File: src/rtl/rdout_seq_if.sv
// Bus bundle between the readout sequencer and its environment
// (trigger/L1A FIFOs, ADC/SCA digitizer, output data FIFO, block pool).
interface rdout_seq_if;
  logic       ENBL;
  logic       TEMPTY;
  logic       L1MT;
  logic [3:0] BLKOUT;
  logic       SCND_BLK;
  logic [5:0] L1ANUM;
  logic       DFIFO_AFULL;
  logic       ADC_DONE;

  logic       CONV_REQ;
  logic [3:0] RD_BLK;
  logic [3:0] RD_SMPL;
  logic       HDR_WR;
  logic       TRL_WR;
  logic [5:0] HDR_DATA;
  logic       TRGDONE;
  logic       POPL1AN;
  logic       FREE_BLK;
  logic [3:0] FREE_NUM;
  logic       BUSY;
  logic       ERR;

  // Sequencer side.
  modport master (
    input  ENBL, TEMPTY, L1MT, BLKOUT, SCND_BLK, L1ANUM, DFIFO_AFULL, ADC_DONE,
    output CONV_REQ, RD_BLK, RD_SMPL, HDR_WR, TRL_WR, HDR_DATA,
           TRGDONE, POPL1AN, FREE_BLK, FREE_NUM, BUSY, ERR
  );

  // Environment side.
  modport slave (
    output ENBL, TEMPTY, L1MT, BLKOUT, SCND_BLK, L1ANUM, DFIFO_AFULL, ADC_DONE,
    input  CONV_REQ, RD_BLK, RD_SMPL, HDR_WR, TRL_WR, HDR_DATA,
           TRGDONE, POPL1AN, FREE_BLK, FREE_NUM, BUSY, ERR
  );
endinterface

File: src/rtl/rdout_seq.sv
// Readout sequencer: per event emits header, SCA conversions (one or two blocks), trailer,
// then pops both FIFOs and frees the blocks. Define RDSEQ_ADC_TMO_EN for the ADC timeout watchdog.
module rdout_seq #(
  parameter int NSAMP = 8,
  parameter int NBLK  = 12
) (
  input  logic        CLK,
  input  logic        RST,
  rdout_seq_if.master bus
);

  localparam logic [3:0] IDLE  = 4'd0;
  localparam logic [3:0] LATCH = 4'd1;
  localparam logic [3:0] HDR   = 4'd2;
  localparam logic [3:0] CONV  = 4'd3;
  localparam logic [3:0] WAIT  = 4'd4;
  localparam logic [3:0] NEXT  = 4'd5;
  localparam logic [3:0] TRL   = 4'd6;
  localparam logic [3:0] DONE  = 4'd7;
  localparam logic [3:0] FREE2 = 4'd8;

  localparam logic [3:0] LAST_SMPL = 4'(NSAMP - 1);
  localparam logic [3:0] LAST_BLK  = 4'(NBLK - 1);

  logic [3:0] state_q, state_d;
  logic [3:0] blk_a_q, blk_a_d;
  logic [3:0] blk_b_q, blk_b_d;
  logic       two_blk_q, two_blk_d;
  logic       cur_q, cur_d;
  logic [3:0] smpl_q, smpl_d;
  logic [5:0] hdr_data_q, hdr_data_d;
  logic [3:0] rd_blk_q, rd_blk_d;
  logic [3:0] rd_smpl_q, rd_smpl_d;
  logic [3:0] free_num_q, free_num_d;
  logic       conv_req_q, conv_req_d;
  logic       hdr_wr_q, hdr_wr_d;
  logic       trl_wr_q, trl_wr_d;
  logic       trgdone_q, trgdone_d;
  logic       free_blk_q, free_blk_d;
`ifdef RDSEQ_ADC_TMO_EN
  logic [7:0] tmo_q, tmo_d;
  logic       err_q, err_d;
`endif

  always_comb begin
    // NOTE: every *_d gets a default before the case so no path leaves it unassigned (no latches).
    state_d    = state_q;
    blk_a_d    = blk_a_q;
    blk_b_d    = blk_b_q;
    two_blk_d  = two_blk_q;
    cur_d      = cur_q;
    smpl_d     = smpl_q;
    hdr_data_d = hdr_data_q;
    rd_blk_d   = rd_blk_q;
    rd_smpl_d  = rd_smpl_q;
    free_num_d = free_num_q;
    conv_req_d = 1'b0;
    hdr_wr_d   = 1'b0;
    trl_wr_d   = 1'b0;
    trgdone_d  = 1'b0;
    free_blk_d = 1'b0;
`ifdef RDSEQ_ADC_TMO_EN
    tmo_d      = 8'd0;
    err_d      = err_q;
`endif

    case (state_q)
      IDLE: if (bus.ENBL && !bus.TEMPTY && !bus.L1MT) state_d = LATCH;
      LATCH: begin
        blk_a_d    = bus.BLKOUT;
        blk_b_d    = (bus.BLKOUT == LAST_BLK) ? 4'd0 : bus.BLKOUT + 4'd1;
        two_blk_d  = bus.SCND_BLK;
        hdr_data_d = bus.L1ANUM;
        smpl_d     = 4'd0;
        cur_d      = 1'b0;
        state_d    = HDR;
      end
      HDR: if (!bus.DFIFO_AFULL) begin
        hdr_wr_d = 1'b1;
        state_d  = CONV;
      end
      CONV: if (!bus.DFIFO_AFULL) begin
        conv_req_d = 1'b1;
        rd_blk_d   = cur_q ? blk_b_q : blk_a_q;
        rd_smpl_d  = smpl_q;
        state_d    = WAIT;
      end
      WAIT: begin
        if (bus.ADC_DONE) state_d = NEXT;
`ifdef RDSEQ_ADC_TMO_EN
        // 255th WAIT cycle without ADC_DONE: flag it and carry on as if it arrived.
        else if (tmo_q == 8'd254) begin
          err_d   = 1'b1;
          state_d = NEXT;
        end else tmo_d = tmo_q + 8'd1;
`endif
      end
      NEXT: begin
        if (smpl_q < LAST_SMPL) begin
          smpl_d  = smpl_q + 4'd1;
          state_d = CONV;
        end else if (two_blk_q && !cur_q) begin
          cur_d   = 1'b1;
          smpl_d  = 4'd0;
          state_d = CONV;
        end else state_d = TRL;
      end
      TRL: if (!bus.DFIFO_AFULL) begin
        trl_wr_d = 1'b1;
        state_d  = DONE;
      end
      DONE: begin
        trgdone_d  = 1'b1;
        free_blk_d = 1'b1;
        free_num_d = blk_a_q;
        state_d    = two_blk_q ? FREE2 : IDLE;
      end
      FREE2: begin
        free_blk_d = 1'b1;
        free_num_d = blk_b_q;
        state_d    = IDLE;
      end
      default: state_d = IDLE;
    endcase
  end

  // NOTE: sequential state uses non-blocking assignments so all flops update together at the edge.
  always_ff @(posedge CLK) begin
    if (RST) begin
      state_q    <= IDLE;
      blk_a_q    <= 4'd0;
      blk_b_q    <= 4'd0;
      two_blk_q  <= 1'b0;
      cur_q      <= 1'b0;
      smpl_q     <= 4'd0;
      hdr_data_q <= 6'd0;
      rd_blk_q   <= 4'd0;
      rd_smpl_q  <= 4'd0;
      free_num_q <= 4'd0;
      conv_req_q <= 1'b0;
      hdr_wr_q   <= 1'b0;
      trl_wr_q   <= 1'b0;
      trgdone_q  <= 1'b0;
      free_blk_q <= 1'b0;
`ifdef RDSEQ_ADC_TMO_EN
      tmo_q      <= 8'd0;
      err_q      <= 1'b0;
`endif
    end else begin
      state_q    <= state_d;
      blk_a_q    <= blk_a_d;
      blk_b_q    <= blk_b_d;
      two_blk_q  <= two_blk_d;
      cur_q      <= cur_d;
      smpl_q     <= smpl_d;
      hdr_data_q <= hdr_data_d;
      rd_blk_q   <= rd_blk_d;
      rd_smpl_q  <= rd_smpl_d;
      free_num_q <= free_num_d;
      conv_req_q <= conv_req_d;
      hdr_wr_q   <= hdr_wr_d;
      trl_wr_q   <= trl_wr_d;
      trgdone_q  <= trgdone_d;
      free_blk_q <= free_blk_d;
`ifdef RDSEQ_ADC_TMO_EN
      tmo_q      <= tmo_d;
      err_q      <= err_d;
`endif
    end
  end

  assign bus.CONV_REQ = conv_req_q;
  assign bus.RD_BLK   = rd_blk_q;
  assign bus.RD_SMPL  = rd_smpl_q;
  assign bus.HDR_WR   = hdr_wr_q;
  assign bus.TRL_WR   = trl_wr_q;
  assign bus.HDR_DATA = hdr_data_q;
  assign bus.TRGDONE  = trgdone_q;
  assign bus.POPL1AN  = trgdone_q;
  assign bus.FREE_BLK = free_blk_q;
  assign bus.FREE_NUM = free_num_q;
  assign bus.BUSY     = (state_q != IDLE);
`ifdef RDSEQ_ADC_TMO_EN
  assign bus.ERR      = err_q;
`else
  assign bus.ERR      = 1'b0;
`endif

endmodule
File: src/flat_wrapper.sv
// flat-port wrapper written by rule: the top's interface ports become plain ports
module rdout_seq_flat 
#(
  parameter int NSAMP = 8,
  parameter int NBLK  = 12
)
  (CLK, RST, bus_ENBL, bus_TEMPTY, bus_L1MT, bus_BLKOUT, bus_SCND_BLK, bus_L1ANUM, bus_DFIFO_AFULL, bus_ADC_DONE, bus_CONV_REQ, bus_RD_BLK, bus_RD_SMPL, bus_HDR_WR, bus_TRL_WR, bus_HDR_DATA, bus_TRGDONE, bus_POPL1AN, bus_FREE_BLK, bus_FREE_NUM, bus_BUSY, bus_ERR);
  rdout_seq_if bus_i ();
  input  logic CLK;
  input  logic RST;
  input wire logic [$bits(bus_i.ENBL)-1:0] bus_ENBL;
  input wire logic [$bits(bus_i.TEMPTY)-1:0] bus_TEMPTY;
  input wire logic [$bits(bus_i.L1MT)-1:0] bus_L1MT;
  input wire logic [$bits(bus_i.BLKOUT)-1:0] bus_BLKOUT;
  input wire logic [$bits(bus_i.SCND_BLK)-1:0] bus_SCND_BLK;
  input wire logic [$bits(bus_i.L1ANUM)-1:0] bus_L1ANUM;
  input wire logic [$bits(bus_i.DFIFO_AFULL)-1:0] bus_DFIFO_AFULL;
  input wire logic [$bits(bus_i.ADC_DONE)-1:0] bus_ADC_DONE;
  output wire logic [$bits(bus_i.CONV_REQ)-1:0] bus_CONV_REQ;
  output wire logic [$bits(bus_i.RD_BLK)-1:0] bus_RD_BLK;
  output wire logic [$bits(bus_i.RD_SMPL)-1:0] bus_RD_SMPL;
  output wire logic [$bits(bus_i.HDR_WR)-1:0] bus_HDR_WR;
  output wire logic [$bits(bus_i.TRL_WR)-1:0] bus_TRL_WR;
  output wire logic [$bits(bus_i.HDR_DATA)-1:0] bus_HDR_DATA;
  output wire logic [$bits(bus_i.TRGDONE)-1:0] bus_TRGDONE;
  output wire logic [$bits(bus_i.POPL1AN)-1:0] bus_POPL1AN;
  output wire logic [$bits(bus_i.FREE_BLK)-1:0] bus_FREE_BLK;
  output wire logic [$bits(bus_i.FREE_NUM)-1:0] bus_FREE_NUM;
  output wire logic [$bits(bus_i.BUSY)-1:0] bus_BUSY;
  output wire logic [$bits(bus_i.ERR)-1:0] bus_ERR;
  assign bus_i.ENBL = bus_ENBL;
  assign bus_i.TEMPTY = bus_TEMPTY;
  assign bus_i.L1MT = bus_L1MT;
  assign bus_i.BLKOUT = bus_BLKOUT;
  assign bus_i.SCND_BLK = bus_SCND_BLK;
  assign bus_i.L1ANUM = bus_L1ANUM;
  assign bus_i.DFIFO_AFULL = bus_DFIFO_AFULL;
  assign bus_i.ADC_DONE = bus_ADC_DONE;
  assign bus_CONV_REQ = bus_i.CONV_REQ;
  assign bus_RD_BLK = bus_i.RD_BLK;
  assign bus_RD_SMPL = bus_i.RD_SMPL;
  assign bus_HDR_WR = bus_i.HDR_WR;
  assign bus_TRL_WR = bus_i.TRL_WR;
  assign bus_HDR_DATA = bus_i.HDR_DATA;
  assign bus_TRGDONE = bus_i.TRGDONE;
  assign bus_POPL1AN = bus_i.POPL1AN;
  assign bus_FREE_BLK = bus_i.FREE_BLK;
  assign bus_FREE_NUM = bus_i.FREE_NUM;
  assign bus_BUSY = bus_i.BUSY;
  assign bus_ERR = bus_i.ERR;
  rdout_seq #(.NSAMP(NSAMP), .NBLK(NBLK)) u_core (.CLK(CLK), .RST(RST), .bus(bus_i));
endmodule
File: config.mk
export PLATFORM = ihp-sg13g2
export DESIGN_NAME = rdout_seq_flat
export DESIGN_NICKNAME = d
export VERILOG_FILES = /design/src/rtl/rdout_seq_if.sv /design/src/rtl/rdout_seq.sv /design/src/flat_wrapper.sv
export SDC_FILE = /design/constraint.sdc
export NUM_CORES = 1
export LEC_CHECK = 0
export BUFFER_PORTS_ARGS = -buffer_cell sg13g2_buf_4
export CORE_ASPECT_RATIO = 0.7
export CORE_MARGIN = 25
export CORE_UTILIZATION = 45
export CTS_CLUSTER_DIAMETER = 200
export CTS_CLUSTER_SIZE = 6
export DETAILED_ROUTE_END_ITERATION = 16
export GPL_TIMING_DRIVEN = 0
export PLACE_DENSITY = 0.79
export SYNTH_ARGS = -nofsm -noshare
export SYNTH_HDL_FRONTEND = slang
export SYNTH_SLANG_ARGS = --single-unit
File: constraint.sdc
create_clock -name CLK -period 1 [get_ports CLK]
set_input_delay 0.1 -clock CLK [delete_from_list [all_inputs] [get_ports CLK]]
set_output_delay 0.1 -clock CLK [all_outputs]
set_load 0.02 [all_outputs]
After elaboration in Yosys (flattened, before gate mapping)
Index checks and enable logic that the tools add are counted.
{ "word_totals": {"regBits": 41, "in_bits": 18, "output_inout_bits": 26, "elab_cells": 78} }
{ "op_classes": {"addsub": 2, "n_lt_le_gt_ge": 1, "n_eq_ne": 17, "mux": 21, "bitwise_logic": 4, "n_reduce_logical": 18} }
{ "op_table": {"columns": ["operator", "count"], "rows": [
  ["$mux 4", 11],
  ["$pmux 4 s8", 1],
  ["$eq 4x3->1 const B", 4],
  ["$pmux 4 s2", 2],
  ["$ne 2x2->1 const B", 5],
  ["$add 4x1->4 const B", 2],
  ["$eq 4x2->1 const B", 2],
  ["$eq 4x4->1 const B", 2],
  ["$reduce_or 2->1", 4],
  ["$mux 1", 5],
  ["$reduce_and 5->1", 1],
  ["$eq 4x1->1 const B", 1],
  ["$logic_not 4->1", 1],
  ["$lt 4x3->1 const B", 1],
  ["$ne 2x1->1 const B", 2],
  ["$not 1->1", 4],
  ["$reduce_and 2->1", 2],
  ["$reduce_bool 2->1", 2],
  ["$reduce_bool 4->1", 1],
  ["$logic_and 1x1->1", 3],
  ["$logic_not 1->1", 3],
  ["$mux 3", 1],
  ["$ne 3x1->1 const B", 1],
  ["$reduce_and 3->1", 1],
  ["$pmux 1 s2", 1]
]} }

Logic depth before layout (Yosys ltp)
Gate-level depths: netlist of the first run.
{ "depth": {"word_depth": 5, "mapped_depth": 7, "depth_no_buf": 4} }

Worst setup path after synthesis of the first run
No wires, ideal clock.
{ "synth_path": {"path_kind": "reg2reg", "from": "register u_core.state_q[0]", "to": "register u_core.hdr_data_q[0] (netlist: u_core.bus.HDR_DATA[0])", "setup_ns": 0.127, "t_arrival_ns": 0.753, "slack_ns": 0.120, "path_stages_with_launch": 8, "path_buffers": 3, "cell_sequence": "dfrbpq_1 buf_8 nor2b_2 and2_1 buf_8 buf_16 nand2_2 a21oi_2"} }
{ "synth_via": {"elab_chain_len": 1} }
{ "synth_lines": {"columns": ["item", "line_no", "rtl"], "rows": [
  ["start: declaration", "rdout_seq.sv:25", "logic [3:0] state_q, state_d;"],
  ["start signal: assignment", "rdout_seq.sv:150", "state_q <= state_d;"],
  ["$eq 4x1->1", "rdout_seq.sv:67", "case (state_q)"],
  ["end signal: assignment", "rdout_seq.sv:156", "hdr_data_q <= hdr_data_d;"],
  ["end: declaration", "rdout_seq.sv:31", "logic [5:0] hdr_data_q, hdr_data_d;"]
]} }
Every way passes these cells.
A chain may end at the register's enable or synchronous reset.

Worst setup path in the final report of the first run
{ "layout_path": {"from": "register u_core.state_q[0]", "to": "register u_core.state_q[2]"} }
{ "layout_via": {"elab_chain_len": 3, "word_cells_on_any_way": 15} }
{ "layout_lines": {"columns": ["item", "line_no"], "rows": [
  ["$eq 4x3->1 (tied with other cells)", "rdout_seq.sv:67"],
  ["$ne 2x2->1 (no line) / $ne 2x1->1 (equally long branches)", null],
  ["$reduce_and 5->1 (no line)", null]
]} }
Parallel ways exist; a longest one is shown, timed or not.

==> results of run 1 <==
## final timing paths
| path | depth (start not counted) | end |
|---|---|---|
| hold reg to reg | 2 | u_core.bus.FREE_NUM[2]$_SDFFE_PP0P_ |
| hold / removal | 3 | u_core.bus.HDR_DATA[3]$_SDFFE_PP0P_ |
| setup / recovery | 6 | u_core.state_q[2]$_SDFFE_PP0P_ |
| setup reg to reg | 6 | u_core.state_q[2]$_SDFFE_PP0P_ |
## flip-flops by register name, summed over array words and instances (netlist names)
signal	cells
u_core.blk_a_q	4
u_core.bus.RD_BLK	4
u_core.bus.CONV_REQ	1
u_core.state_q	4
u_core.bus.HDR_DATA	6
u_core.two_blk_q	1
u_core.bus.POPL1AN	1
u_core.bus.FREE_NUM	4
u_core.bus.TRL_WR	1
u_core.bus.HDR_WR	1
u_core.cur_q	1
u_core.bus.FREE_BLK	1
u_core.blk_b_q	4
u_core.smpl_q	3
u_core.bus.RD_SMPL	3
## per-layer routing
layer	part of all wire	up-vias	track usage
Metal5	0	-	0
Metal4	0.020	0	0
Metal3	0.48	38	0.0944
Metal2	0.50	759	0.125
Metal1	-	945	-
## through the flow
stage                     hold slack [ns]  instances  cell area (sq um)
final                              0.0322        331               5040
after detailed placement            0.266        302               4570
after global routing              0.00219        331               5040
after CTS                          0.0137        322               4850
after floorplan                     0.199        252               3910
after global placement              0.265        292               4490
## kinds of logic (layout without fill, tap and decap cells)
family,after synthesis,count (layout),synth area share
AOI/OAI and AO/OA,41,41,0.120
xor gates and xnor gates,1,1,0.00400
buffers and inverters,18,97,0.0605
DFF,39,39,0.527
muxes,5,5,0.0250
other,2,41,0.00400
and+or+nand+nor,107,107,0.260
## synthesized netlist by cell type
master	number	share of area
nor2b_1	4	0.010
mux2_1	5	0.025
a21oi_2	8	0.032
a221oi_1	2	0.0080
and3_1	1	0.0035
nand2b_1	6	0.015
nand3_1	3	0.0075
nor3_1	13	0.033
nor4_2	1	0.0060
buf_1	8	0.016
tielo	1	0.0020
nand3b_1	1	0.0035
nor3_2	1	0.0045
or3_1	2	0.0070
a22oi_1	5	0.015
nor2_1	24	0.048
nor2b_2	2	0.0070
dfrbpq_1	39	0.53
inv_1	3	0.0045
o21ai_1	7	0.018
buf_8	2	0.013
and2_1	7	0.018
a21oi_1	19	0.048
buf_16	1	0.013
nand2_1	29	0.058
xor2_1	1	0.0040
buf_4	3	0.012
or4_1	1	0.0040
tiehi	1	0.0020
nor4_1	2	0.0060
buf_2	1	0.0025
nand2_2	10	0.030
## power groups by stage
stage	Sequential [mW]	Combinational, mW	Clock [mW]
floorplan	2.51	0.773	0
global placement	2.50	1.08	0
detailed placement	2.49	1.14	0
CTS	2.47	1.28	0.705
global route	2.49	1.51	0.770
finish	2.48	1.40	0.684
## critical path: cells and delay by family (launching register included)
family | cells | cell delay (ns)
simple gates | 2 | 0.23
flops | 1 | 0.20
compound gates | 1 | 0.16
buf+inv | 2 | 0.15
mux | 1 | 0.14
## final cells by class
| cell class | count | area [sq um] | share of cell area |
|---|---|---|---|
| sequential | 39 | 1920 | 0.381 |
| multi-input combinational | 154 | 1540 | 0.305 |
| timing repair buffer | 70 | 945 | 0.187 |
| tie | 41 | 298 | 0.0590 |
| buffer | 14 | 189 | 0.0374 |
| clock buffer | 9 | 131 | 0.0259 |
| inverter | 3 | 16.3 | 0.00324 |
| clock inverter | 1 | 5.44 | 0.00108 |
## timing repair
item	in CTS	in global routing
pin swaps	9	24
setup buffers	11	10
resized for setup	18	21
setup endpoints to repair	34	33
gates cloned	0	0
==> flow_summary_export.csv, run 1 <==
group,metric,value,unit
cts,cts-hold-fix-buffers,0,
grt,grt_max_degree,9,
finish,syn2layout_area_growth,39.0,%
route,drcViolationCount,0,
die,start_util,0.474,
finish,fill_cells,385,
cts,clkSinkCount,39,
power,leakage,198,nW
power,pwr-share-seq,0.543,
timing,setup_tns,-0.00581,ns
worst_setup_path,r2r_start,"u_core.state_q[0]$_SDFFE_PP0P_",
timing,period_share,1.00,
logic_synthesis,synth.ff_latch_count,39,
power,p_switching,1.09,mW
grt,grtUsageTotal,0.0541,
die,core_area,7650,sq um
run_status,violations,"setup timing",
cts,cts.clk_slew.worst_paths,0.05,ns
grt,overflow,0,
run_status,outcome,"complete, but fails checks",
power,intPower,3.47,mW
logic_synthesis,yosysWarnings,1,
timing,rsz0062_at_grt,"true",
power,combPwrFrac,0.306,
timing,maxSlewViolCount,0,
cts,root_buffer,"buf_4",
timing,fin_ws,-0.00331,ns
worst_hold_path,hold_start,"bus_L1ANUM[3]",
timing,max_slew_margin,0.908,
grt,antenna_found_initial,0,
worst_hold_path,min_path_type,"in -> reg",
cts,tritoncts,"done",
cts,cts_buffers,9,
timing,setup_viol,2,
finish,layout_common_cells,"buf_4, tiehi, dfrbpq_1, nand2_1, buf_1",
timing,max_freq,0.997,GHz
cts,htreeDepth,3,
logic_synthesis,yosysSeqAreaShare,0.527,
timing,final-hold-violation-count,0,
die,die_y,125,microns
placement,port_buffers,40,
route,wire_per_inst,23.1,microns
route,avgViaCountPerCell,5.26,
finish,fin_nets,350,
cts,cts_buffer_depth,2,
die,row_count,19,
logic_synthesis,synth_cells,213,
worst_setup_path,path_cells,"buf_8 -> buf_8 -> or3_1 -> a221oi_1 -> nor2_1 -> mux2_1",
worst_setup_path,critPathArrivalTime,1.12,ns
worst_setup_path,worstSetupEndpointType,"register",
worst_setup_path,cp_slowest_stage_delay,0.20,ns
logic_synthesis,avgSynthCellArea,17.0,sq um
finish,layout_commonest_cell,"buf_4",
power,switching_share,0.238,
placement,place.gp.congestion,0.515,
die,die_area,19700,sq um
route,via_count,1742,
worst_setup_path,crit_type,"reg -> reg",
grt,grt_pass1_wl,11.5,mm
placement,place_ws,-0.410,ns
power,p_per_area,903,nW/um^2
route,wl_metal2,3.82,mm
route,drtIter0Drc,136,
route,drtAntennaViolNets,0,
placement,hpwl,5.80,mm
finish,drive_above_1_share,0.314,
timing,tightest_slew,0.229,ns
route,wl_metal4,153,microns
worst_setup_path,worst_setup_path_start_kind,"register",
timing,drv_fanout,0,
finish,diodes,0,
route,dr.pass1.iters,4,
worst_setup_path,crit_path_max_fanout,6,
finish,utilization,0.659,
worst_setup_path,rrSetupSlack,-0.003,ns
timing,finalClockSkew,0.00799,ns
die,io_pins,44,
worst_setup_path,cp_data_required_time,1.12,ns
grt,grt_pass1_vias,1760,
power,ir_drop,0.0108,V
logic_synthesis,syn-cell-area,3630,sq um
worst_setup_path,crit_start,"u_core.state_q[0]$_SDFFE_PP0P_",
worst_setup_path,slowest_stage,"dfrbpq_2",
route,routed-wl-metal3,3.67,mm
cts,clkLatencyLatePin,0.23,ns
power,clkPwrFrac,0.150,
timing,fin_crit,1.00,ns
route,wirelength,7.65,mm
die,dieWidth,157,microns
worst_setup_path,path_common_cell,"buf_8",
job,drv_cap,0,
logic_synthesis,netlist-cell-type-count,32,
die,num_tap_cells,0,
power,p_total,4.55,mW
(Power assumes the default switching activity.)
==> inputs of run 2 (changes only) <==
--- a/config.mk
+++ b/config.mk
@@ -7,7 +7,7 @@
 export LEC_CHECK = 0
 export BUFFER_PORTS_ARGS = -buffer_cell sg13g2_buf_4
 export CORE_ASPECT_RATIO = 0.7
-export CORE_MARGIN = 25
+export CORE_MARGIN = 20
 export CORE_UTILIZATION = 45
 export CTS_CLUSTER_DIAMETER = 200
 export CTS_CLUSTER_SIZE = 6
==> run 2 against run 1 <==
The flow now finishes without violations. Sequential power about the same. Register-to-register slack about the same. Core utilization up 0.98 points. Sequential share of layout area down 0.73 points. Setup slack improved by 0.013 ns. Critical path depth rose by 2. Critical path type unchanged. Critical endpoint is now u_core.smpl_q[0]$_SDFFE_PP0P_.
==> flow_summary_export.csv, run 2 (synthesis gave the netlist of run 1 again) <==
group,metric,value,unit
run_status,outcome,"completed",
grt,overflow,0,
power,ir_drop,0.0107,V
route,drtIter0Drc,133,
finish,utilization,0.669,
timing,max_slew_margin,0.908,
die,dieWidth,147,microns
finish,drive_above_1_share,0.321,
power,p_per_area,902,nW/um^2
timing,maxSlewViolCount,0,
finish,layout_commonest_cell,"buf_4",
placement,port_buffers,40,
route,wire_per_inst,21.4,microns
power,combPwrFrac,0.321,
die,num_tap_cells,0,
cts,cts_buffers,9,
cts,tritoncts,"done",
power,intPower,3.54,mW
finish,syn2layout_area_growth,41.7,%
cts,cts_buffer_depth,2,
power,p_switching,1.10,mW
finish,design_area,5140,sq um
route,drcViolationCount,0,
worst_setup_path,crit_type,"reg -> reg",
finish,seq_area,1920,sq um
route,via_count,1752,
route,avgViaCountPerCell,5.15,
timing,tightest_slew,0.230,ns
worst_setup_path,critPathArrivalTime,1.09,ns
cts,htreeDepth,3,
die,die_y,115,microns
worst_setup_path,worstSetupEndpointType,"register",
power,pwr-share-seq,0.535,
timing,final-hold-violation-count,0,
worst_setup_path,crit_path_max_fanout,6,
die,die_area,17000,sq um
cts,cts-hold-fix-buffers,0,
power,clkPwrFrac,0.143,
grt,grt_pass1_vias,1768,
worst_setup_path,cp_data_required_time,1.10,ns
cts,cts.clk_slew.worst_paths,0.04,ns
timing,period_share,0.990,
cts,root_buffer,"buf_4",
timing,setup_tns,0,ns
route,dr.pass1.iters,4,
finish,fill_cells,379,
timing,fin_crit,0.990,ns
worst_setup_path,worst_setup_path_start_kind,"register",
timing,setup_viol,0,
die,core_area,7690,sq um
power,leakage,194,nW
route,wirelength,7.27,mm
die,row_count,19,
grt,grt_max_degree,9,
timing,rsz0062_at_grt,"true",
finish,fin_nets,359,
worst_hold_path,min_path_type,"in -> reg",
finish,largest_reg_flops,6,
placement,place_area,4570,sq um
grt,grtUsageTotal,0.0614,
timing,max_freq,1.01,GHz
cts,clkLatencyLatePin,0.23,ns
cts,clkSinkCount,39,
power,switching_share,0.237,
placement,hpwl,5.40,mm
die,start_util,0.472,
timing,drv_fanout,0,
timing,fin_ws,0.00964,ns
job,drv_cap,0,
die,io_pins,44,
finish,diodes,0,
finish,layout_common_cells,"buf_4, tiehi, buf_1, dfrbpq_1, nand2_1",
placement,place.gp.congestion,0.530,
grt,antenna_found_initial,0,
grt,grt_pass1_wl,11.2,mm
finish,multiInputGateArea,1560,sq um
timing,finalClockSkew,0.00544,ns
route,drtAntennaViolNets,0,
placement,place_ws,-0.395,ns
## run 2: path summary, 6_finish.rpt
kind,cells after the start,slack [ns],startpoint,to
setup reg to reg,8,0.01,u_core.state_q[0]$_SDFFE_PP0P_,u_core.smpl_q[0]$_SDFFE_PP0P_
hold reg to reg,2,0.30,u_core.bus.RD_SMPL[1]$_SDFFE_PP0P_,u_core.bus.RD_SMPL[1]$_SDFFE_PP0P_
setup / recovery,8,0.01,u_core.state_q[0]$_SDFFE_PP0P_,u_core.smpl_q[0]$_SDFFE_PP0P_
hold / removal,3,0.04,bus_L1ANUM[5],u_core.bus.HDR_DATA[5]$_SDFFE_PP0P_
## run 2: repair_timing
| item | in CTS | in global routing |
|---|---|---|
| gates resized for setup | 20 | 25 |
| endpoints found under the hold margin | 0 | 0 |
| pin swaps | 5 | 28 |
| setup buffers | 17 | 13 |
| setup endpoints to repair | 35 | 34 |
## run 2: layer usage
layer	wire, microns	GRT usage
Metal2	3690	0.147
Metal3	3400	0.104
Metal4	171	0
Metal5	0	0
## run 2: critical path: stages (launching register included)
cell and delay, ns:
dfrbpq_2 0.20, buf_8 0.08, nor2b_2 0.13, buf_2 0.09
buf_1 0.06, buf_1 0.06, buf_1 0.07, nand3_1 0.09
a21oi_1 0.08
## run 2: metrics by stage
step                      instances  power (mW)  hold WS, ns
final                           340        4.64       0.0417
after global routing            340        4.86       0.0126
after CTS                       328        4.44       0.0244
after detailed placement        302        3.63        0.266
after global placement          292        3.58        0.265
after floorplan                 252        3.29        0.199
## run 2: layout make-up
type	instances	area share
clock buffers	9	0.0254
flip-flops and latches	39	0.373
plain buffers	14	0.0385
inverters	3	0.00318
tie cells	41	0.0579
multi-input cells	154	0.304
repair buffers	79	0.197
clock inverters	1	0.00106
## run 2: power by group through the flow
stage / clock [mW] / sequential, mW / combinational, mW
after floorplan: 0 / 2.51 / 0.773
after global placement: 0 / 2.50 / 1.07
after detailed placement: 0 / 2.49 / 1.14
after CTS: 0.687 / 2.47 / 1.28
after global routing: 0.746 / 2.50 / 1.62
final: 0.664 / 2.48 / 1.49
